This design was run with a modified .lib file in place of the original IHP SG13G2 PDK's. Gate delays, capacitances and power were changed (see the excerpt below), so these are not the results of the original IHP SG13G2. The PDK's .lef, .gds and wire RC files are unchanged.

## config.mk

```make
export PLATFORM = ihp-sg13g2
export DESIGN_NAME = layer_ctrl_rf_flat
export DESIGN_NICKNAME = d
export VERILOG_FILES = /design/src/rtl/layer_ctrl_rf_if.sv /design/src/rtl/layer_ctrl_rf.sv /design/src/flat_wrapper.sv
export SDC_FILE = /design/constraint.sdc
export NUM_CORES = 1
export LEC_CHECK = 0
export CORE_MARGIN = 22
export CORE_UTILIZATION = 63
export DETAILED_ROUTE_END_ITERATION = 12
export DONT_BUFFER_PORTS = 1
export LIB_FILES = /design/modified/sg13g2_stdcell_typ_1p20V_25C.lib
export PLACE_DENSITY = 0.82
export SLEW_MARGIN = 5
export SYNTH_ARGS = -nofsm -noshare
export SYNTH_HDL_FRONTEND = slang
export SYNTH_SLANG_ARGS = --single-unit
```

## constraint.sdc

```tcl
create_clock -name clk -period 7.5 [get_ports clk]
set_input_delay 2.25 -clock clk [delete_from_list [all_inputs] [get_ports clk]]
set_output_delay 2.25 -clock clk [all_outputs]
set_load 0.005 [all_outputs]
```

## src/rtl/layer_ctrl_rf_if.sv

```systemverilog
// MBus receive/transmit word bundle between the bus layer and layer_ctrl_rf.
// master = bus layer side, slave = the register-file controller.
interface layer_ctrl_rf_if #(
    parameter int ADDR_WIDTH = 32,
    parameter int DATA_WIDTH = 32
);
    logic [ADDR_WIDTH-1:0] rx_addr;
    logic [DATA_WIDTH-1:0] rx_data;
    logic                  rx_pend;
    logic                  rx_req;
    logic                  rx_broadcast;
    logic                  rx_fail;
    logic                  rx_ack;

    logic [ADDR_WIDTH-1:0] tx_addr;
    logic [DATA_WIDTH-1:0] tx_data;
    logic                  tx_pend;
    logic                  tx_req;
    logic                  tx_priority;
    logic                  tx_ack;
    logic                  tx_succ;
    logic                  tx_fail;
    logic                  tx_resp_ack;

    modport master (
        output rx_addr, rx_data, rx_pend, rx_req, rx_broadcast, rx_fail,
        output tx_ack, tx_succ, tx_fail,
        input  rx_ack, tx_addr, tx_data, tx_pend, tx_req, tx_priority, tx_resp_ack
    );

    modport slave (
        input  rx_addr, rx_data, rx_pend, rx_req, rx_broadcast, rx_fail,
        input  tx_ack, tx_succ, tx_fail,
        output rx_ack, tx_addr, tx_data, tx_pend, tx_req, tx_priority, tx_resp_ack
    );
endinterface

```

## src/rtl/layer_ctrl_rf.sv

```systemverilog
// MBus register-file controller: function 0 writes one entry, function 1 reads
// a run of entries back as a multi-word reply.
//
// state     | meaning
// IDLE      | waiting for an RX word (or RX_FAIL)
// RX_HOLD   | RX_ACK high, waiting for RX_REQ/RX_FAIL to drop
// RD_ISSUE  | load next reply word onto TX outputs
// TX_HOLD   | TX_REQ high, waiting for TX_ACK (or TX_FAIL abort)
// TX_ACKLOW | waiting for TX_ACK to drop before next word
// TX_RESP   | acknowledging TX_SUCC/TX_FAIL
module layer_ctrl_rf #(
    parameter int ADDR_WIDTH = 32,
    parameter int DATA_WIDTH = 32,
    parameter int FUNC_WIDTH = 4,
    parameter int RF_NUM     = 8,
    parameter int RF_WIDTH   = 24
) (
    input  logic                       clk,
    input  logic                       rst,
    layer_ctrl_rf_if.slave             bus,
    input  logic [RF_NUM*RF_WIDTH-1:0] rf_in,
    output logic [RF_WIDTH-1:0]        rf_out,
    output logic [RF_NUM-1:0]          rf_load,
    output logic                       busy
);
    typedef enum logic [2:0] {
        IDLE,
        RX_HOLD,
        RD_ISSUE,
        TX_HOLD,
        TX_ACKLOW,
        TX_RESP
    } state_t;

    state_t          state;
    logic [7:0]      rd_idx;
    logic [8:0]      words_left;
    logic [7:0]      dest;
    logic            is_read;

    logic [FUNC_WIDTH-1:0] rx_func;
    logic [7:0]            rx_idx;
    logic                  wr_hit;
    logic                  rd_next;
    logic [RF_NUM-1:0]     load_mask;
    logic [RF_WIDTH-1:0]   rd_word;
    logic [23:0]           reply_payload;
    logic                  unused_bits;

    assign rx_func       = bus.rx_addr[FUNC_WIDTH-1:0];
    assign rx_idx        = bus.rx_data[31:24];
    assign wr_hit        = (rx_func == '0) && !bus.rx_broadcast && !bus.rx_fail
                           && (int'(rx_idx) < RF_NUM);
    assign rd_next       = (rx_func == FUNC_WIDTH'(1)) && !bus.rx_broadcast && !bus.rx_fail;
    assign reply_payload = 24'(rd_word);
    assign busy          = (state != IDLE);
    assign bus.tx_priority = 1'b0;
    assign unused_bits   = ^{bus.rx_pend, bus.rx_addr, bus.rx_data};

    // Index decode for the write strobe and the read mux; out-of-range reads give 0.
    always_comb begin
        load_mask = '0;
        rd_word   = '0;
        for (int i = 0; i < RF_NUM; i++) begin
            if (int'(rx_idx) == i) load_mask[i] = wr_hit;
            if (int'(rd_idx) == i) rd_word = rf_in[i*RF_WIDTH +: RF_WIDTH];
        end
    end

    always_ff @(posedge clk or posedge rst) begin
        if (rst) begin
            state           <= IDLE;
            rd_idx          <= '0;
            words_left      <= '0;
            dest            <= '0;
            is_read         <= 1'b0;
            rf_out          <= '0;
            rf_load         <= '0;
            bus.rx_ack      <= 1'b0;
            bus.tx_addr     <= '0;
            bus.tx_data     <= '0;
            bus.tx_pend     <= 1'b0;
            bus.tx_req      <= 1'b0;
            bus.tx_resp_ack <= 1'b0;
        end else begin
            rf_load <= '0;
            case (state)
                IDLE: begin
                    if (bus.rx_req || bus.rx_fail) begin
                        bus.rx_ack <= 1'b1;
                        rd_idx     <= bus.rx_data[31:24];
                        words_left <= {1'b0, bus.rx_data[23:16]} + 9'd1;
                        dest       <= bus.rx_data[15:8];
                        is_read    <= rd_next;
                        if (wr_hit) begin
                            rf_out  <= bus.rx_data[RF_WIDTH-1:0];
                            rf_load <= load_mask;
                        end
                        state <= RX_HOLD;
                    end
                end
                RX_HOLD: begin
                    if (!bus.rx_req && !bus.rx_fail) begin
                        bus.rx_ack <= 1'b0;
                        state      <= is_read ? RD_ISSUE : IDLE;
                    end
                end
                RD_ISSUE: begin
                    bus.tx_addr <= ADDR_WIDTH'(dest);
                    bus.tx_data <= DATA_WIDTH'({rd_idx, reply_payload});
                    bus.tx_pend <= (words_left != 9'd1);
                    bus.tx_req  <= 1'b1;
                    state       <= TX_HOLD;
                end
                TX_HOLD: begin
                    if (bus.tx_fail) begin
                        bus.tx_req      <= 1'b0;
                        bus.tx_pend     <= 1'b0;
                        bus.tx_resp_ack <= 1'b1;
                        state           <= TX_RESP;
                    end else if (bus.tx_ack) begin
                        bus.tx_req <= 1'b0;
                        rd_idx     <= rd_idx + 8'd1;
                        words_left <= words_left - 9'd1;
                        state      <= TX_ACKLOW;
                    end
                end
                TX_ACKLOW: begin
                    if (bus.tx_fail) begin
                        bus.tx_pend     <= 1'b0;
                        bus.tx_resp_ack <= 1'b1;
                        state           <= TX_RESP;
                    end else if (!bus.tx_ack) begin
                        state <= (words_left == 9'd0) ? TX_RESP : RD_ISSUE;
                    end
                end
                TX_RESP: begin
                    if (bus.tx_succ || bus.tx_fail) begin
                        bus.tx_resp_ack <= 1'b1;
                    end else if (bus.tx_resp_ack) begin
                        bus.tx_resp_ack <= 1'b0;
                        state           <= IDLE;
                    end
                end
                default: state <= IDLE;
            endcase
        end
    end
endmodule
```

## src/flat_wrapper.sv

```systemverilog
// flat-port wrapper written by rule: the top's interface ports become plain ports
module layer_ctrl_rf_flat 
#(
    parameter int ADDR_WIDTH = 32,
    parameter int DATA_WIDTH = 32,
    parameter int FUNC_WIDTH = 4,
    parameter int RF_NUM     = 8,
    parameter int RF_WIDTH   = 24
)
  (clk, rst, rf_in, rf_out, rf_load, busy, bus_rx_addr, bus_rx_data, bus_rx_pend, bus_rx_req, bus_rx_broadcast, bus_rx_fail, bus_tx_ack, bus_tx_succ, bus_tx_fail, bus_rx_ack, bus_tx_addr, bus_tx_data, bus_tx_pend, bus_tx_req, bus_tx_priority, bus_tx_resp_ack);
  layer_ctrl_rf_if #(.ADDR_WIDTH(ADDR_WIDTH), .DATA_WIDTH(DATA_WIDTH)) bus_i ();
  input  logic clk;
  input  logic rst;
  input  logic [RF_NUM*RF_WIDTH-1:0] rf_in;
  output logic [RF_WIDTH-1:0] rf_out;
  output logic [RF_NUM-1:0] rf_load;
  output logic busy;
  input wire logic [$bits(bus_i.rx_addr)-1:0] bus_rx_addr;
  input wire logic [$bits(bus_i.rx_data)-1:0] bus_rx_data;
  input wire logic [$bits(bus_i.rx_pend)-1:0] bus_rx_pend;
  input wire logic [$bits(bus_i.rx_req)-1:0] bus_rx_req;
  input wire logic [$bits(bus_i.rx_broadcast)-1:0] bus_rx_broadcast;
  input wire logic [$bits(bus_i.rx_fail)-1:0] bus_rx_fail;
  input wire logic [$bits(bus_i.tx_ack)-1:0] bus_tx_ack;
  input wire logic [$bits(bus_i.tx_succ)-1:0] bus_tx_succ;
  input wire logic [$bits(bus_i.tx_fail)-1:0] bus_tx_fail;
  output wire logic [$bits(bus_i.rx_ack)-1:0] bus_rx_ack;
  output wire logic [$bits(bus_i.tx_addr)-1:0] bus_tx_addr;
  output wire logic [$bits(bus_i.tx_data)-1:0] bus_tx_data;
  output wire logic [$bits(bus_i.tx_pend)-1:0] bus_tx_pend;
  output wire logic [$bits(bus_i.tx_req)-1:0] bus_tx_req;
  output wire logic [$bits(bus_i.tx_priority)-1:0] bus_tx_priority;
  output wire logic [$bits(bus_i.tx_resp_ack)-1:0] bus_tx_resp_ack;
  assign bus_i.rx_addr = bus_rx_addr;
  assign bus_i.rx_data = bus_rx_data;
  assign bus_i.rx_pend = bus_rx_pend;
  assign bus_i.rx_req = bus_rx_req;
  assign bus_i.rx_broadcast = bus_rx_broadcast;
  assign bus_i.rx_fail = bus_rx_fail;
  assign bus_i.tx_ack = bus_tx_ack;
  assign bus_i.tx_succ = bus_tx_succ;
  assign bus_i.tx_fail = bus_tx_fail;
  assign bus_rx_ack = bus_i.rx_ack;
  assign bus_tx_addr = bus_i.tx_addr;
  assign bus_tx_data = bus_i.tx_data;
  assign bus_tx_pend = bus_i.tx_pend;
  assign bus_tx_req = bus_i.tx_req;
  assign bus_tx_priority = bus_i.tx_priority;
  assign bus_tx_resp_ack = bus_i.tx_resp_ack;
  layer_ctrl_rf #(.ADDR_WIDTH(ADDR_WIDTH), .DATA_WIDTH(DATA_WIDTH), .FUNC_WIDTH(FUNC_WIDTH), .RF_NUM(RF_NUM), .RF_WIDTH(RF_WIDTH)) u_core (.clk(clk), .rst(rst), .bus(bus_i), .rf_in(rf_in), .rf_out(rf_out), .rf_load(rf_load), .busy(busy));
endmodule
```

## ihp-sg13g2_excerpts/config.mk

```make
# Excerpt of ihp-sg13g2/config.mk
# The design's config.mk overrides what is set with ?=.
export DONT_USE_CELLS += \
sg13g2_lgcp_1 \
sg13g2_sighold \
sg13g2_slgcp_1 \
sg13g2_dfrbp_2
export IO_PLACER_V ?= Metal2
export IO_PLACER_H ?= Metal3
export MIN_ROUTING_LAYER    ?= Metal2
export MAX_ROUTING_LAYER    ?= Metal5
```

## ihp-sg13g2_excerpts/tech.lef

```lef
# Excerpt of ihp-sg13g2/lef/sg13g2_tech.lef
LAYER Metal1
  TYPE ROUTING ;
  DIRECTION HORIZONTAL ;
  PITCH 0.42 ;
  WIDTH 0.16 ;
END Metal1
LAYER Metal2
  TYPE ROUTING ;
  DIRECTION VERTICAL ;
  PITCH 0.48 ;
  WIDTH 0.20 ;
END Metal2
LAYER Metal3
  TYPE ROUTING ;
  DIRECTION HORIZONTAL ;
  PITCH 0.42 ;
  WIDTH 0.20 ;
END Metal3
LAYER Metal4
  TYPE ROUTING ;
  DIRECTION VERTICAL ;
  PITCH 0.48 ;
  WIDTH 0.20 ;
END Metal4
LAYER Metal5
  TYPE ROUTING ;
  DIRECTION HORIZONTAL ;
  PITCH 0.42 ;
  WIDTH 0.20 ;
END Metal5
# Excerpt of ihp-sg13g2/lef/sg13g2_stdcell.lef
SITE CoreSite
  CLASS CORE ;
  SIZE 0.48 BY 3.78 ;
END CoreSite
```

## ihp-sg13g2_excerpts/setRC.tcl

```tcl
# Excerpt of ihp-sg13g2/setRC.tcl
# Resistance in kohm and capacitance in pF, per um of wire. Final timing uses extracted values instead.
set_layer_rc -layer Metal2 -resistance 2.53519E-03 -capacitance 1.69121E-04
set_layer_rc -layer Metal3 -resistance 1.54329E-03 -capacitance 1.82832E-04
set_layer_rc -layer Metal4 -resistance 6.31424E-04 -capacitance 1.66454E-04
set_layer_rc -layer Metal5 -resistance 6.84051E-04 -capacitance 8.57431E-05
set_wire_rc -signal -resistance 2.07259E-03 -capacitance 1.73072E-04
set_wire_rc -clock -resistance 2.48603E-03 -capacitance 1.44812E-04
```

## ihp-sg13g2_excerpts/modified/cells.lib

```liberty
/* modified .lib: these are not the original PDK's values */
/* Excerpt of the modified library that the flow read. It holds, for a selection of cell families,
   the type with the most instances after synthesis of the first run. Some cells of the worst setup
   path after synthesis of the first run are included. Some of that path's arcs have their delay
   table, with only the index points near the path's slews and loads. Where several tables fit an
   arc's edges, the slowest sets its delay; tables that set no delay on this path are left out.
   Further tables are examples, with their first few index points only. Everything else is left out.
   */
/* /design/modified/sg13g2_stdcell_typ_1p20V_25C.lib (modified) */
library (sg13g2_stdcell_typ_1p20V_25C) {
  delay_model : table_lookup;
  capacitive_load_unit (1,pf);
  leakage_power_unit : "1pW";
  time_unit : "1ns";
  voltage_unit : "1V";
  input_threshold_pct_fall : 50;
  input_threshold_pct_rise : 50;
  nom_voltage : 1.2;
  output_threshold_pct_fall : 50;
  output_threshold_pct_rise : 50;
  slew_lower_threshold_pct_fall : 20;
  slew_lower_threshold_pct_rise : 20;
  slew_upper_threshold_pct_fall : 80;
  slew_upper_threshold_pct_rise : 80;
  power_lut_template (POWER_7x7ds1) {
    variable_1 : input_transition_time;
    variable_2 : total_output_net_capacitance;
  }
  lu_table_template (TIMING_DELAY_7x7ds1) {
    variable_1 : input_net_transition;
    variable_2 : total_output_net_capacitance;
  }
  power_lut_template (passive_POWER_7x1ds1) {
    variable_1 : input_transition_time;
  }
  cell (sg13g2_a21oi_1) {
    area : 9.072;
    cell_leakage_power : 77.8444;
    pin (Y) {
      direction : "output";
      function : "!((A1*A2)+B1)";
      timing () {
        related_pin : "A1";
        timing_sense : negative_unate;
        timing_type : combinational;
        cell_rise (TIMING_DELAY_7x7ds1) {
          index_1 ("0.0186, 0.0966, 0.174");
          index_2 ("0.001, 0.0234");
          values ( \
            "0.0863148, 0.328814", \
            "0.133672, 0.388538", \
            "0.159595, 0.438752" \
          );
        }
      }
    }
    pin (A1) {
      direction : "input";
      capacitance : 0.00283308;
    }
    pin (A2) {
      direction : "input";
      capacitance : 0.00286652;
    }
    pin (B1) {
      direction : "input";
      capacitance : 0.00270559;
    }
  }
  cell (sg13g2_and2_1) {
    area : 9.072;
    cell_leakage_power : 137.61;
    pin (X) {
      direction : "output";
      function : "(A*B)";
      timing () {
        related_pin : "A";
        timing_sense : positive_unate;
        timing_type : combinational;
        cell_rise (TIMING_DELAY_7x7ds1) {
          index_1 ("0.0186, 0.0966");
          index_2 ("0.001, 0.0234, 0.039");
          values ( \
            "0.0735902, 0.149941, 0.198451", \
            "0.109321, 0.186752, 0.235178" \
          );
        }
      }
    }
    pin (A) {
      direction : "input";
      capacitance : 0.00251713;
    }
    pin (B) {
      direction : "input";
      capacitance : 0.00251076;
    }
  }
  cell (sg13g2_buf_1) {
    area : 7.2576;
    cell_leakage_power : 88.2536;
    pin (X) {
      direction : "output";
      function : "A";
    }
    pin (A) {
      direction : "input";
      capacitance : 0.00185598;
    }
  }
  cell (sg13g2_buf_4) {
    area : 14.5152;
    pin (X) {
      direction : "output";
      function : "A";
      timing () {
        related_pin : "A";
        timing_sense : positive_unate;
        timing_type : combinational;
        cell_fall (TIMING_DELAY_7x7ds1) {
          index_1 ("0.0966, 0.174");
          index_2 ("0.001, 0.0936");
          values ( \
            "0.155758, 0.257486", \
            "0.194259, 0.299241" \
          );
        }
      }
    }
    pin (A) {
      direction : "input";
      capacitance : 0.00303576;
    }
  }
  cell (sg13g2_buf_8) {
    area : 23.5872;
    pin (X) {
      direction : "output";
      function : "A";
      timing () {
        related_pin : "A";
        timing_sense : positive_unate;
        timing_type : combinational;
        cell_fall (TIMING_DELAY_7x7ds1) {
          index_1 ("0.0186, 0.0966, 0.174");
          index_2 ("0.001, 0.1872");
          values ( \
            "0.0983436, 0.200591", \
            "0.156309, 0.260444", \
            "0.194902, 0.302412" \
          );
        }
      }
    }
    pin (A) {
      direction : "input";
      capacitance : 0.00702394;
    }
  }
  cell (sg13g2_dfrbpq_1) {
    area : 48.9888;
    cell_leakage_power : 290.994;
    pin (Q) {
      direction : "output";
      function : "IQ";
      timing () {
        related_pin : "CLK";
        timing_sense : non_unate;
        timing_type : rising_edge;
        cell_rise (TIMING_DELAY_7x7ds1) {
          index_1 ("0.0186, 0.0966, 0.174");
          index_2 ("0.001, 0.0234");
          values ( \
            "0.261041, 0.369999", \
            "0.323785, 0.433702", \
            "0.366652, 0.476367" \
          );
        }
      }
    }
    pin (CLK) {
      direction : "input";
      capacitance : 0.00318513;
      internal_power () {
        rise_power (passive_POWER_7x1ds1) {
          index_1 ("0.0186, 0.0966");
          values ( \
            "0.00872697, 0.0084218" \
          );
        }
      }
    }
    pin (D) {
      direction : "input";
      capacitance : 0.00163256;
    }
    pin (RESET_B) {
      direction : "input";
      capacitance : 0.00584966;
    }
    ff (IQ,IQN) {
      clear : "RESET_B'";
      clocked_on : "CLK";
      next_state : "D";
    }
  }
  cell (sg13g2_inv_1) {
    area : 5.4432;
    cell_leakage_power : 44.1022;
    pin (Y) {
      direction : "output";
      function : "!(A)";
      timing () {
        related_pin : "A";
        timing_sense : negative_unate;
        timing_type : combinational;
        cell_rise (TIMING_DELAY_7x7ds1) {
          index_1 ("0.0186, 0.0966");
          index_2 ("0.001, 0.0234");
          values ( \
            "0.0361939, 0.149419", \
            "0.0701068, 0.224187" \
          );
        }
      }
    }
    pin (A) {
      direction : "input";
      capacitance : 0.00266673;
    }
  }
  cell (sg13g2_mux2_1) {
    area : 18.144;
    cell_leakage_power : 192.144;
    pin (X) {
      direction : "output";
      function : "(!S*A0)+(S*A1)";
      timing () {
        related_pin : "S";
        timing_sense : negative_unate;
        timing_type : combinational;
        when : "(A0 * !A1)";
        cell_rise (TIMING_DELAY_7x7ds1) {
          index_1 ("0.0186, 0.0966");
          index_2 ("0.001, 0.0234");
          values ( \
            "0.220723, 0.352976", \
            "0.284328, 0.416779" \
          );
        }
      }
      internal_power () {
        related_pin : "S";
        rise_power (POWER_7x7ds1) {
          index_1 ("0.0186, 0.0966");
          index_2 ("0.001, 0.0234");
          values ( \
            "0.00608144, 0.00633644", \
            "0.00602024, 0.00626231" \
          );
        }
      }
    }
    pin (A0) {
      direction : "input";
      capacitance : 0.00244688;
    }
    pin (A1) {
      direction : "input";
      capacitance : 0.00253846;
    }
    pin (S) {
      direction : "input";
      capacitance : 0.00444427;
    }
  }
  cell (sg13g2_nand2_1) {
    area : 7.2576;
    cell_leakage_power : 63.3716;
    pin (Y) {
      direction : "output";
      function : "!(A*B)";
    }
    pin (A) {
      direction : "input";
      capacitance : 0.00245304;
    }
    pin (B) {
      direction : "input";
      capacitance : 0.0025314;
    }
  }
  cell (sg13g2_nand3_1) {
    area : 9.072;
    pin (Y) {
      direction : "output";
      function : "!(A*B*C)";
      timing () {
        related_pin : "C";
        timing_sense : negative_unate;
        timing_type : combinational;
        cell_fall (TIMING_DELAY_7x7ds1) {
          index_1 ("0.0966, 0.174");
          index_2 ("0.001, 0.0234");
          values ( \
            "0.0878665, 0.237189", \
            "0.105882, 0.265194" \
          );
        }
      }
    }
    pin (A) {
      direction : "input";
      capacitance : 0.0024478;
    }
    pin (B) {
      direction : "input";
      capacitance : 0.00255807;
    }
    pin (C) {
      direction : "input";
      capacitance : 0.00253229;
    }
  }
  cell (sg13g2_nor2_1) {
    area : 7.2576;
    cell_leakage_power : 64.6803;
    pin (Y) {
      direction : "output";
      function : "!(A+B)";
    }
    pin (A) {
      direction : "input";
      capacitance : 0.0026758;
    }
    pin (B) {
      direction : "input";
      capacitance : 0.00256877;
    }
  }
  cell (sg13g2_nor2b_1) {
    area : 9.072;
    pin (Y) {
      direction : "output";
      function : "!(A+!B_N)";
      timing () {
        related_pin : "B_N";
        timing_sense : positive_unate;
        timing_type : combinational;
        cell_rise (TIMING_DELAY_7x7ds1) {
          index_1 ("0.0186, 0.0966, 0.174");
          index_2 ("0.001, 0.0234, 0.039");
          values ( \
            "0.103522, 0.292607, 0.421911", \
            "0.151818, 0.341258, 0.470961", \
            "0.182864, 0.372565, 0.50222" \
          );
        }
      }
    }
    pin (A) {
      direction : "input";
      capacitance : 0.00257266;
    }
    pin (B_N) {
      direction : "input";
      capacitance : 0.00199402;
    }
  }
  cell (sg13g2_nor4_1) {
    area : 10.8864;
    pin (Y) {
      direction : "output";
      function : "!(A+B+C+D)";
      timing () {
        related_pin : "A";
        timing_sense : negative_unate;
        timing_type : combinational;
        cell_rise (TIMING_DELAY_7x7ds1) {
          index_1 ("0.0186, 0.0966");
          index_2 ("0.001, 0.0234");
          values ( \
            "0.166853, 0.550947", \
            "0.203272, 0.588489" \
          );
        }
      }
    }
    pin (A) {
      direction : "input";
      capacitance : 0.00262834;
    }
    pin (B) {
      direction : "input";
      capacitance : 0.00264264;
    }
    pin (C) {
      direction : "input";
      capacitance : 0.00261565;
    }
    pin (D) {
      direction : "input";
      capacitance : 0.00249268;
    }
  }
  cell (sg13g2_o21ai_1) {
    area : 9.072;
    cell_leakage_power : 130.439;
    pin (Y) {
      direction : "output";
      function : "!((A1+A2)*B1)";
      timing () {
        related_pin : "A1";
        timing_sense : negative_unate;
        timing_type : combinational;
        cell_rise (TIMING_DELAY_7x7ds1) {
          index_1 ("0.0186, 0.0966, 0.174");
          index_2 ("0.001, 0.0234, 0.039");
          values ( \
            "0.0842203, 0.28177, 0.41704", \
            "0.120139, 0.3226, 0.458227", \
            "0.143494, 0.357544, 0.493667" \
          );
        }
      }
      internal_power () {
        related_pin : "B1";
        rise_power (POWER_7x7ds1) {
          index_1 ("0.0186, 0.0966");
          index_2 ("0.001, 0.0234");
          values ( \
            "0.00165709, 0.00215961", \
            "0.00150703, 0.00192866" \
          );
        }
      }
    }
    pin (A1) {
      direction : "input";
      capacitance : 0.00323669;
    }
    pin (A2) {
      direction : "input";
      capacitance : 0.00320698;
    }
    pin (B1) {
      direction : "input";
      capacitance : 0.00308124;
    }
  }
  cell (sg13g2_or4_1) {
    area : 14.5152;
    cell_leakage_power : 74.4654;
    pin (X) {
      direction : "output";
      function : "(A+B+C+D)";
      timing () {
        related_pin : "A";
        timing_sense : positive_unate;
        timing_type : combinational;
        cell_rise (TIMING_DELAY_7x7ds1) {
          index_1 ("0.0186, 0.0966, 0.174");
          index_2 ("0.001, 0.0234");
          values ( \
            "0.0830865, 0.168745", \
            "0.136075, 0.221545", \
            "0.172691, 0.25968" \
          );
        }
      }
    }
    pin (A) {
      direction : "input";
      capacitance : 0.00289839;
    }
    pin (B) {
      direction : "input";
      capacitance : 0.00279681;
    }
    pin (C) {
      direction : "input";
      capacitance : 0.00276012;
    }
    pin (D) {
      direction : "input";
      capacitance : 0.00266816;
    }
  }
  cell (sg13g2_tielo) {
    area : 7.2576;
    cell_leakage_power : 36.4442;
    pin (L_LO) {
      direction : "output";
      function : "0";
    }
  }
  cell (sg13g2_xnor2_1) {
    area : 14.5152;
    cell_leakage_power : 112.965;
    pin (Y) {
      direction : "output";
      function : "!(A^B)";
      timing () {
        related_pin : "A";
        timing_sense : non_unate;
        timing_type : combinational;
        cell_rise (TIMING_DELAY_7x7ds1) {
          index_1 ("0.0186, 0.0966");
          index_2 ("0.001, 0.0234");
          values ( \
            "0.0990009, 0.339275", \
            "0.149127, 0.397821" \
          );
        }
      }
    }
    pin (A) {
      direction : "input";
      capacitance : 0.00505961;
    }
    pin (B) {
      direction : "input";
      capacitance : 0.00457948;
    }
  }
}
```

(results with the modified .lib)
# == Cells and area after synthesis of the first run, for the excerpt's cell types ==
# synth_cells_by_type
cell,n,area_um2
dfrbpq_1,105,5143.8
o21ai_1,76,689.5
mux2_1,74,1342.7
nand2_1,48,348.4
a21oi_1,44,399.2
buf_1,39,283.0
nor2_1,35,254.0
and2_1,23,208.7
inv_1,20,108.9
nand3_1,17,154.2
buf_8,11,259.5
buf_4,9,130.6
nor2b_1,6,54.4
xnor2_1,5,72.6
nor4_1,5,54.4
or4_1,3,43.5
tielo,1,7.3
types not in the excerpt (22),150,2255.6
all cells,671,11810.2

# == Worst setup path after synthesis of the first run, arc by arc ==
# No wires, ideal clock.
# synth_launch
kind,input to register
port_arrival_ns,2.2500
# synth_path_arcs
cell,arc,edges,in_slew_ns,load_pF,cell_delay_ns
nor4_1,A->Y,fall->rise,0.0000,0.0020,0.1757
nor2b_1,B_N->Y,rise->rise,0.1398,0.0079,0.2278
nand3_1,C->Y,rise->fall,0.1216,0.0029,0.1067
buf_4,A->X,fall->fall,0.0993,0.0490,0.2099
buf_8,A->X,fall->fall,0.0829,0.0440,0.1701
mux2_1,S->X,fall->rise,0.0528,0.0016,0.2522
# synth_capture
t_arrival_ns,3.3924
required_ns,7.2877
path_slack_ns,3.8953

(results with the modified .lib)
==> flow_metrics.py, run 1 <==
metrics = {
    "cts": {
        "clock-sinks": 105,
        "cts_hold_buf": 0,
        "cts-root-buf": "buf_4",
        "postCtsSetupBuffers": 0,
        "clock_latency_ps": 520,
        "numCtsBuffers": 17,
        "clockBufferDepth": 2,
        "clk_pin_slew_ps": 60,
        "cts.htree.levels": 4,
        "tritoncts": "done",
        "post_cts.resized_instances": 0,
    },
    "route": {
        "wl_metal4_um": 1280,
        "drc_errors": 0,
        "wl_metal3_um": 13600,
        "drt-total-wl_um": 30900,
        "wire_per_inst_um": 44.1,
        "routed_via_density": 7.61,
        "wl_metal2_um": 16100,
        "ant_nets": 0,
        "drt_iter0_drc": 341,
        "num_vias": 5341,
        "firstDrtPassIters": 5,
    },
    "power": {
        "internal-power_mw": 1.23,
        "switchingPower_uw": 623,
        "clkPwrFrac_pct": 16.9,
        "ir_worst_vdd_uv": 1840,
        "combPwrFrac_pct": 34.2,
        "power.leakage_nw": 315,
        "power_frac_seq_pct": 48.9,
        "powerDensity_mw_per_mm2": 154,
        "sw_frac_of_total_pct": 33.7,
    },
    "die": {
        "rows": 36,
        "ios": 367,
        "n_tap_cell": 0,
        "dieArea_mm2": 0.0327,
        "initial_utilization_pct": 63.5,
        "die_height_um": 181,
        "die_x_um": 181,
        "core_area_mm2": 0.0186,
    },
    "critical_path": {
        "crit_arrival_ps": 4350,
        "crit_path_max_fanout": 8,
        "crit_type": "input pin to flop",
        "r2r.worst_path.cells": 9,
        "cp_data_required_time_ps": 7770,
        "r2r_start": "u_core.rd_idx[2]$_DFFE_PP0P_",
        "cp-start-kind": "input pin",
        "endpoint_kind": "flop",
        "r2r_end": "u_core.bus.tx_data[6]$_DFFE_PP0P_",
        "reg2reg_slack_ps": 4400,
        "critPathLaunch": "bus_rx_fail",
        "setup.worst_path.end": "u_core.rd_idx[3]$_DFFE_PP0P_",
    },
    "grt": {
        "grt_pass1_wl_um": 44300,
        "grt_start_max_net_pins": 17,
        "grt_pass1_vias": 5164,
        "grt_overflow": 0,
        "grt_use_total_pct": 12.3,
        "grt_antenna_before_repair": 0,
    },
    "yosys": {
        "synth_top_area_share_pct": 43.6,
        "syn_area_per_cell_um2": 17.6,
        "muxShareOfSynthArea_pct": 18.1,
        "synth_area_leaders": "dfrbpq_1 44%, mux2_1 11%, mux4_1 6.8%",
        "synth_comb_area_leader": "multiplexers",
        "yosysMostFrequentCell": "dfrbpq_1",
        "yosys.area_share.simple_pct": 13.6,
        "synth_cells": 671,
        "synth_top_area_cell": "dfrbpq_1",
        "synth_cell_type_count": 39,
        "synth_compound_area_share_pct": 14.8,
        "synth-seq-cells": 105,
        "synth_seq_area_share_pct": 43.6,
        "ys.flop_type": "dfrbpq_1",
        "yosys-top-cells-count": "105 x dfrbpq_1, 76 x o21ai_1, 74 x mux2_1",
        "synth_area_mm2": 0.0118,
        "synth_xor_area_share_pct": 0.737,
        "synth_warnings": 1,
    },
    "finish": {
        "syn2layout_area_growth_pct": 1.81,
        "stdcell_area_mm2": 0.0120,
        "num_antenna_cells": 0,
        "multi_input_area_mm2": 0.00558,
        "nets": 962,
        "fill_cells": 909,
        "final_cells": 702,
        "register_area_mm2": 0.00514,
        "drive_gt1_share_pct": 5.27,
    },
    "timing": {
        "finalSetupViolations": 0,
        "skew_ps": 11.2,
        "grt_setup_unrepaired": "false",
        "tns_ps": 0,
        "fin_crit_sh_pct": 54.4,
        "setup_slack_ps": 3420,
        "relSlewSlack_pct": 70.7,
        "drv_slew": 0,
        "timing.fmax_mhz": 245,
        "worst_pin_slew_ps": 735,
        "finalHoldViolCount": 0,
        "fanout_violations": 1,
        "post-route-min-period_ps": 4080,
    },
    "flow_run": {
        "cap_violations": 0,
    },
    "status": {
        "violations": "fanout limit",
        "status": "finished, violations left",
    },
    "place": {
        "hpwl_um": 26300,
        "gp_congestion": 0.721,
        "io_buffers": 0,
        "dp_cells": 678,
        "dp_slack_ps": 2920,
        "place_area_mm2": 0.0115,
    },
    "min_path": {
        "hp-class": "flop to flop",
    },
}
per-layer routing:
layer | up-vias | global-route usage [%] | part of all wire, %
Metal5 | - | 0 | 0.16
Metal4 | 8 | 0.302 | 4.1
Metal3 | 214 | 18.8 | 44
Metal2 | 2596 | 31.6 | 52
Metal1 | 2523 | - | -
logic make-up after synthesis:
logic type,Yosys count
flops,105
other cells,1
buf+inv,108
compound gates,176
xor+xnor,6
simple gates,180
mux,95
flip-flops by register name, indices dropped and copies added (netlist names):
register,flops
u_core.bus.tx_addr,8
u_core.dest,8
u_core.bus.tx_req,1
u_core.rf_out,24
u_core.bus.tx_pend,1
u_core.bus.rx_ack,1
u_core.bus.tx_resp_ack,1
u_core.is_read,1
u_core.words_left,9
u_core.rd_idx,8
u_core.rf_load,8
u_core.state,3
u_core.bus.tx_data,32
worst max-delay path, stage by stage:
cell and delay [ps]:
nor2_1 70, nor4_2 410, a21o_1 360, buf_1 270, buf_1 310, buf_1 330
a21oi_2 180, a21oi_1 170
power groups by stage:
stage | Clock, mW | Combinational, mW | Sequential [mW]
2_1_floorplan | 0 | 0.565 | 0.853
3_3_place_gp | 0 | 0.593 | 0.914
4_1_cts | 0.318 | 0.620 | 0.908
6_report | 0.314 | 0.633 | 0.905
3_5_place_dp | 0 | 0.618 | 0.919
5_1_grt | 0.337 | 0.699 | 0.921
cells in the final DEF, fill, tap and decap left out, drive strengths merged:
cell,netlist,final
xor2,1,1
or3,1,1
mux4,21,21
or4,3,3
a22oi,40,40
a21oi,46,46
mux2,74,74
nand3,17,17
nand2,48,48
nor4,7,7
inv,22,22
nand2b,7,7
nand3b,1,1
and2,23,23
and3,2,2
a221oi,7,7
nor2b,10,10
a21o,7,7
o21ai,76,76
nor2,36,36
dfrbpq,105,105
nand4,3,3
or2,2,2
nor3,15,15
tielo,1,25
and4,5,5
xnor2,5,5
buf,86,93
metrics by stage:
stage	total power, mW	utilization, %	hold WS, ps
after CTS	1.85	64.6	505
after global routing	1.96	64.6	534
after floorplan	1.42	-	428
final	1.85	64.6	500
after global placement	1.51	61.9	468
after detailed placement	1.54	61.9	476
layout make-up:
class                   count  area share (%)
tie cells                  25            1.51
repair buffers             69            4.16
inverters                  22            1.03
flip-flops and latches    105            42.8
multi-input cells         457            46.4
clock buffers              24            4.10
worst min path at each step:
stage / slack, ps / startpoint / cells past startpoint / endpoint
6_report: 500 / u_core.bus.tx_data[20]$_DFFE_PP0P_ / 2 / u_core.bus.tx_data[20]$_DFFE_PP0P_
3_5_place_dp: 480 / u_core.bus.tx_data[20]$_DFFE_PP0P_ / 2 / u_core.bus.tx_data[20]$_DFFE_PP0P_
4_1_cts: 510 / u_core.bus.tx_data[20]$_DFFE_PP0P_ / 2 / u_core.bus.tx_data[20]$_DFFE_PP0P_
5_1_grt: 530 / u_core.bus.tx_data[20]$_DFFE_PP0P_ / 2 / u_core.bus.tx_data[20]$_DFFE_PP0P_
2_1_floorplan: 430 / u_core.bus.tx_data[9]$_DFFE_PP0P_ / 2 / u_core.bus.tx_data[9]$_DFFE_PP0P_
3_3_place_gp: 470 / u_core.bus.tx_data[15]$_DFFE_PP0P_ / 2 / u_core.bus.tx_data[15]$_DFFE_PP0P_
No activity file was read; power rests on OpenSTA's default activity.
==> inputs of run 2 (changes only) <==
--- a/config.mk
+++ b/config.mk
@@ -6,11 +6,11 @@
 export NUM_CORES = 1
 export LEC_CHECK = 0
 export CORE_MARGIN = 22
-export CORE_UTILIZATION = 63
+export CORE_UTILIZATION = 57
 export DETAILED_ROUTE_END_ITERATION = 12
 export DONT_BUFFER_PORTS = 1
 export LIB_FILES = /design/modified/sg13g2_stdcell_typ_1p20V_25C.lib
-export PLACE_DENSITY = 0.82
+export PLACE_DENSITY = 0.78
 export SLEW_MARGIN = 5
 export SYNTH_ARGS = -nofsm -noshare
 export SYNTH_HDL_FRONTEND = slang
==> constraint.sdc (replaced) <==
create_clock -name clk -period 3.3 [get_ports clk]
set_input_delay 0.99 -clock clk [delete_from_list [all_inputs] [get_ports clk]]
set_output_delay 0.99 -clock clk [all_outputs]
set_load 0.005 [all_outputs]
(results with the modified .lib)
==> run 2 against run 1 <==
Against the previous run: the flow still finishes with violations (fanout limit); sequential power grew 130%; routed wire length grew 6.3%; die area grew 7.9%; total power grew 150%; worst setup slack lost 2800 ps; flip-flop and latch count is the same; clock power grew to 3.4 times the previous value; cell count grew 2.0%; sequential share of layout area shrank 1.6 points; critical path depth shrank 1; utilization shrank 2.4 points; largest cell class unchanged; highest routed layer is now Metal4.
==> flow_metrics.py, run 2 (synthesized netlist as in run 1, its figures left out) <==
metrics = {
    "critical_path": {
        "crit_path_max_fanout": 8,
        "cp_data_required_time_ps": 3490,
        "endpoint_kind": "flop",
        "crit_arrival_ps": 2890,
        "cp-start-kind": "flop",
        "crit_type": "flop to flop",
    },
    "place": {
        "io_buffers": 0,
        "hpwl_um": 28100,
        "place_area_mm2": 0.0116,
        "gp_congestion": 0.683,
    },
    "route": {
        "drc_errors": 0,
        "highest_layer": "Metal4",
        "routed_via_density": 7.55,
        "firstDrtPassIters": 5,
        "num_vias": 5409,
        "wl_metal3_um": 14200,
        "wl_metal4_um": 1100,
        "wire_per_inst_um": 45.9,
        "drt-total-wl_um": 32900,
        "wl_metal2_um": 17600,
        "ant_nets": 0,
        "drt_iter0_drc": 482,
    },
    "timing": {
        "drv_slew": 0,
        "tns_ps": 0,
        "skew_ps": 4.88,
        "timing.fmax_mhz": 370,
        "finalHoldViolCount": 0,
        "post-route-min-period_ps": 2710,
        "relSlewSlack_pct": 71.4,
        "worst_pin_slew_ps": 718,
        "grt_setup_unrepaired": "false",
        "fanout_violations": 1,
        "finalSetupViolations": 0,
        "fin_crit_sh_pct": 82.0,
    },
    "die": {
        "die_x_um": 188,
        "die_height_um": 188,
        "initial_utilization_pct": 58.8,
        "dieArea_mm2": 0.0353,
        "ios": 367,
        "rows": 37,
        "n_tap_cell": 0,
        "core_area_mm2": 0.0201,
    },
    "cts": {
        "clock-sinks": 105,
        "clockBufferDepth": 2,
        "post_cts.resized_instances": 0,
        "postCtsSetupBuffers": 0,
        "cts.htree.levels": 4,
        "clk_pin_slew_ps": 50,
        "cts_hold_buf": 0,
        "cts-root-buf": "buf_8",
        "clock_latency_ps": 450,
        "numCtsBuffers": 17,
        "tritoncts": "done",
    },
    "grt": {
        "grt_pass1_wl_um": 46400,
        "grt_pass1_vias": 5307,
        "grt_use_total_pct": 12.0,
        "grt_start_max_net_pins": 17,
        "grt_antenna_before_repair": 0,
        "grt_overflow": 0,
    },
    "power": {
        "power.leakage_nw": 362,
        "internal-power_mw": 3.13,
        "sw_frac_of_total_pct": 32.4,
        "switchingPower_mw": 1.50,
        "power_frac_seq_pct": 44.5,
        "ir_worst_vdd_uv": 2330,
        "clkPwrFrac_pct": 23.3,
        "powerDensity_mw_per_mm2": 370,
        "combPwrFrac_pct": 32.1,
    },
    "status": {
        "violations": "fanout limit",
        "status": "finished, violations left",
    },
    "finish": {
        "reg_top3": "u_core.bus.tx_data x32, u_core.rf_out x24, u_core.words_left x9",
        "drive_gt1_share_pct": 5.59,
        "layout_common_cells": "105 x dfrbpq_1, 81 x buf_1, 76 x o21ai_1, 74 x mux2_1, 48 x nand2_1",
        "largest_reg_flops": 32,
        "num_antenna_cells": 0,
        "layout_commonest_cell": "dfrbpq_1",
        "regMostFlops": "u_core.bus.tx_data",
        "nets": 976,
        "syn2layout_area_growth_pct": 5.78,
        "stdcell_area_mm2": 0.0125,
    },
    "min_path": {
        "hp-class": "flop to flop",
    },
    "flow_run": {
        "cap_violations": 0,
    },
}
-- run 2: cell type report --
cell class	count	area [um2]
multi-input cells	457	5580
tie cells	25	181
inverters	22	129
fillers	996	7580
flip-flops and latches	105	5140
repair buffers	83	606
clock buffers	24	851
-- run 2: power by group through the flow --
stage,registers [mW],clock network [mW],logic (mW)
floorplan,1.92,0,1.29
global placement,2.07,0,1.39
detailed placement,2.09,0,1.45
CTS,2.07,1.10,1.46
global route,2.10,1.14,1.63
finish,2.06,1.08,1.49
-- run 2: worst paths after layout --
check	start	to	slack [ps]	depth (start not counted)
setup / recovery	u_core.state[0]$_DFFE_PP0P_	u_core.rd_idx[6]$_DFFE_PP0P_	590	7
hold / removal	u_core.bus.tx_data[17]$_DFFE_PP0P_	u_core.bus.tx_data[17]$_DFFE_PP0P_	510	2
setup reg to reg	u_core.state[0]$_DFFE_PP0P_	u_core.rd_idx[6]$_DFFE_PP0P_	590	7
hold reg to reg	u_core.bus.tx_data[17]$_DFFE_PP0P_	u_core.bus.tx_data[17]$_DFFE_PP0P_	510	2
max in group asynchronous	rst	u_core.bus.tx_addr[7]$_DFFE_PP0P_	1460	3
min in group asynchronous	rst	u_core.bus.tx_data[10]$_DFFE_PP0P_	1160	2
-- run 2: stage by stage --
step,hold WS [ps],setup slack [ps],cells,total power [mW],utilization (%)
finish,508,594,716,4.63,62.2
floorplan,428,905,695,3.21,-
global route,524,434,716,4.86,62.2
CTS,504,626,716,4.62,62.2
detailed placement,480,250,692,3.54,58.0
global placement,468,411,692,3.46,58.0
-- run 2: critical path, cell delays in order, from the launching register on --
cell and delay (ps):
dfrbpq_1 410, buf_1 290, inv_2 160, nor2_1 310
a21o_1 510, buf_1 350, a21oi_1 210, a21oi_1 200
-- run 2: routing by layer --
metal   vias up  track usage, %
Metal1     2555               -
Metal2     2646            31.2
Metal3      208            17.9
Metal4        0           0.414
Metal5        -               0
==> inputs of run 3 (changes only) <==
--- a/config.mk
+++ b/config.mk
@@ -5,12 +5,13 @@
 export SDC_FILE = /design/constraint.sdc
 export NUM_CORES = 1
 export LEC_CHECK = 0
+export ABC_AREA = 1
 export CORE_MARGIN = 22
-export CORE_UTILIZATION = 57
+export CORE_UTILIZATION = 64
 export DETAILED_ROUTE_END_ITERATION = 12
 export DONT_BUFFER_PORTS = 1
 export LIB_FILES = /design/modified/sg13g2_stdcell_typ_1p20V_25C.lib
-export PLACE_DENSITY = 0.78
+export PLACE_DENSITY = 0.82
 export SLEW_MARGIN = 5
 export SYNTH_ARGS = -nofsm -noshare
 export SYNTH_HDL_FRONTEND = slang
==> constraint.sdc (replaced) <==
create_clock -name clk -period 2.53 [get_ports clk]
set_input_delay 0.759 -clock clk [delete_from_list [all_inputs] [get_ports clk]]
set_output_delay 0.759 -clock clk [all_outputs]
set_load 0.005 [all_outputs]
(results with the modified .lib)
==> run 3 against run 2 <==
Against the previous run: the flow still finishes with violations (fanout limit); sequential share of layout area decreased by 4.4 points; flip-flop and latch count unchanged; clock-buffer cell count unchanged; routed wire length increased by 11%; combinational power decreased by 5%; maximum frequency increased by 21%; first-iteration DRC count increased by 29%; cell count increased by 51%; global-route usage increased by 1.6 points; via count increased by 36%; final area increased by 12%; total power increased by 18%; critical path type unchanged; largest cell class unchanged.
==> flow_metrics.py, run 3 <==
metrics = {
    "place": {
        "hpwl_um": 30800,
        "io_buffers": 0,
        "place_area_mm2": 0.0131,
        "gp_congestion": 0.573,
    },
    "timing": {
        "timing.fmax_mhz": 449,
        "skew_ps": 5.47,
        "finalHoldViolCount": 0,
        "post-route-min-period_ps": 2230,
        "worst_pin_slew_ps": 434,
        "holdWs_ps": 393,
        "grt_setup_unrepaired": "false",
        "fin_crit_sh_pct": 88.1,
        "drv_slew": 0,
        "fanout_violations": 1,
        "finalSetupViolations": 0,
        "tns_ps": 0,
        "relSlewSlack_pct": 82.7,
    },
    "grt": {
        "grt_overflow": 0,
        "grt_start_max_net_pins": 17,
        "grt_antenna_before_repair": 0,
        "grt_use_total_pct": 13.6,
        "grt_pass1_vias": 6796,
        "grt_pass1_wl_um": 51800,
    },
    "cts": {
        "cts_hold_buf": 0,
        "postCtsSetupBuffers": 0,
        "cts-root-buf": "buf_8",
        "clk_pin_slew_ps": 50,
        "numCtsBuffers": 17,
        "cts.htree.levels": 4,
        "clockBufferDepth": 2,
        "clock-sinks": 105,
        "post_cts.resized_instances": 0,
        "tritoncts": "done",
        "clock_latency_ps": 450,
    },
    "status": {
        "violations": "fanout limit",
        "status": "finished, violations left",
    },
    "route": {
        "firstDrtPassIters": 5,
        "drc_errors": 0,
        "wire_per_inst_um": 33.8,
        "drt_iter0_drc": 623,
        "num_vias": 7365,
        "ant_nets": 0,
        "drt-total-wl_um": 36400,
        "routed_via_density": 6.83,
    },
    "yosys": {
        "synth_area_leaders": "dfrbpq_1 39%, nand2_1 16%, nand4_1 14%",
        "synth_top_area_cell": "dfrbpq_1",
        "synth_seq_area_share_pct": 39.4,
        "synth_cells": 991,
        "synth_area_mm2": 0.0131,
        "synth_top_area_share_pct": 39.4,
        "yosysMostFrequentCell": "nand2_1",
        "synth-seq-cells": 105,
        "ys.flop_type": "dfrbpq_1",
        "yosys-top-cells-count": "296 x nand2_1, 171 x nand4_1, 105 x dfrbpq_1",
        "synth_warnings": 1,
        "syn_area_per_cell_um2": 13.2,
        "synth_cell_type_count": 28,
    },
    "critical_path": {
        "cp_common_cell": "nand2_1",
        "cp-start-kind": "flop",
        "path_cells": "inv_1 > nand2_1 > nor2_2 > buf_2 > buf_1 > buf_1 > nand4_1 > nand2_1 > nor2_1 > nand2_1 > nand2_1 > nand2_1",
        "crit_path_max_fanout": 8,
        "critPathSlowestCell": "buf_2",
        "r2r.worst_path.cells": 12,
        "crit_type": "flop to flop",
        "max_stage_delay_ps": 340,
        "crit_arrival_ps": 2480,
        "endpoint_kind": "flop",
        "cp_data_required_time_ps": 2780,
    },
    "die": {
        "rows": 37,
        "die_x_um": 187,
        "ios": 367,
        "die_height_um": 187,
        "core_area_mm2": 0.0199,
        "dieArea_mm2": 0.0349,
        "initial_utilization_pct": 65.5,
        "n_tap_cell": 0,
    },
    "finish": {
        "nets": 1339,
        "finalCoreUtilization_pct": 70.2,
        "syn2layout_area_growth_pct": 7.12,
        "reg_top3": "u_core.bus.tx_data x32, u_core.rf_out x24, u_core.words_left x9",
        "largest_reg_flops": 32,
        "stdcell_area_mm2": 0.0140,
        "drive_gt1_share_pct": 7.14,
        "layout_commonest_cell": "nand2_1",
        "regMostFlops": "u_core.bus.tx_data",
        "layout_common_cells": "296 x nand2_1, 171 x nand4_1, 132 x buf_1, 105 x dfrbpq_1, 75 x o21ai_1",
        "num_antenna_cells": 0,
    },
    "min_path": {
        "hold_depth": 1,
        "hp-class": "input pin to flop",
    },
    "power": {
        "finalPower_mw": 5.45,
        "ir_worst_vdd_uv": 10000,
        "power.leakage_nw": 297,
        "powerDensity_mw_per_mm2": 389,
    },
    "flow_run": {
        "cap_violations": 0,
    },
}
run 3: cell types whose count changed after synthesis, moves of 7 or more:
cell | previous run | this run
nand3_1 | 17 | 43
buf_2 | 26 | 37
a21oi_1 | 44 | 5
mux2_1 | 74 | 8
nand4_1 | 3 | 171
and2_1 | 23 | 0
mux4_1 | 21 | 0
nor2_1 | 35 | 58
nand2_1 | 48 | 296
a221oi_1 | 7 | 0
a22oi_1 | 40 | 0
nor2_2 | 1 | 10
inv_1 | 20 | 51
buf_1 | 39 | 57
run 3: final cells by class:
cell class,instances,area [um2]
multi-input combinational,711,6310
fill,991,5940
timing repair buffer,154,1160
tie,25,181
clock buffer,24,851
sequential,105,5140
inverter,60,359
run 3: kinds of logic after synthesis:
group | after synthesis | share of synthesized area (%)
compound gates | 83 | 5.85
xor+xnor | 1 | 0.111
buf+inv | 174 | 12.3
flops | 105 | 39.4
mux | 8 | 1.11
other cells | 1 | 0.0555
simple gates | 619 | 41.2
run 3: where the power goes:
group	switching (mW)	total (mW)	internal, mW
combinational	1.03	1.42	0.385
clock	0.486	1.42	0.929
sequential	0.308	2.61	2.31
total	1.83	5.45	3.62
run 3: worst paths after layout:
kind / start / end / slack, ps
worst max-delay path: u_core.rd_idx[3]$_DFFE_PP0P_ / u_core.bus.tx_data[4]$_DFFE_PP0P_ / 300
worst min-delay path: bus_rx_data[26] / u_core.rf_load[3]$_DFF_PP0_ / 390
worst max register to register: u_core.rd_idx[3]$_DFFE_PP0P_ / u_core.bus.tx_data[4]$_DFFE_PP0P_ / 300
worst min register to register: u_core.dest[5]$_DFFE_PP0P_ / u_core.dest[5]$_DFFE_PP0P_ / 460
max in group asynchronous: rst / u_core.bus.tx_addr[7]$_DFFE_PP0P_ / 970
min in group asynchronous: rst / u_core.rf_out[10]$_DFFE_PP0P_ / 570
run 3: layer usage:
layer,routed length [um],track usage (%),up-vias
Metal5,58,0.0307,-
Metal4,2080,0.406,8
Metal3,16100,20.9,371
Metal2,18100,34.6,3408
Metal1,-,-,3578
run 3: worst max-delay path, delay by kind of cell, from the launching register on:
family                 cells  cell delay (ps)
buffers and inverters      4              910
and+or+nand+nor            8              820
DFF                        1              310
run 3: metrics by stage:
step,setup slack [ps],cells
after floorplan,366,1015
after global placement,191,1055
after detailed placement,154,1055
after CTS,325,1079
after global routing,87.6,1079
final,300,1079
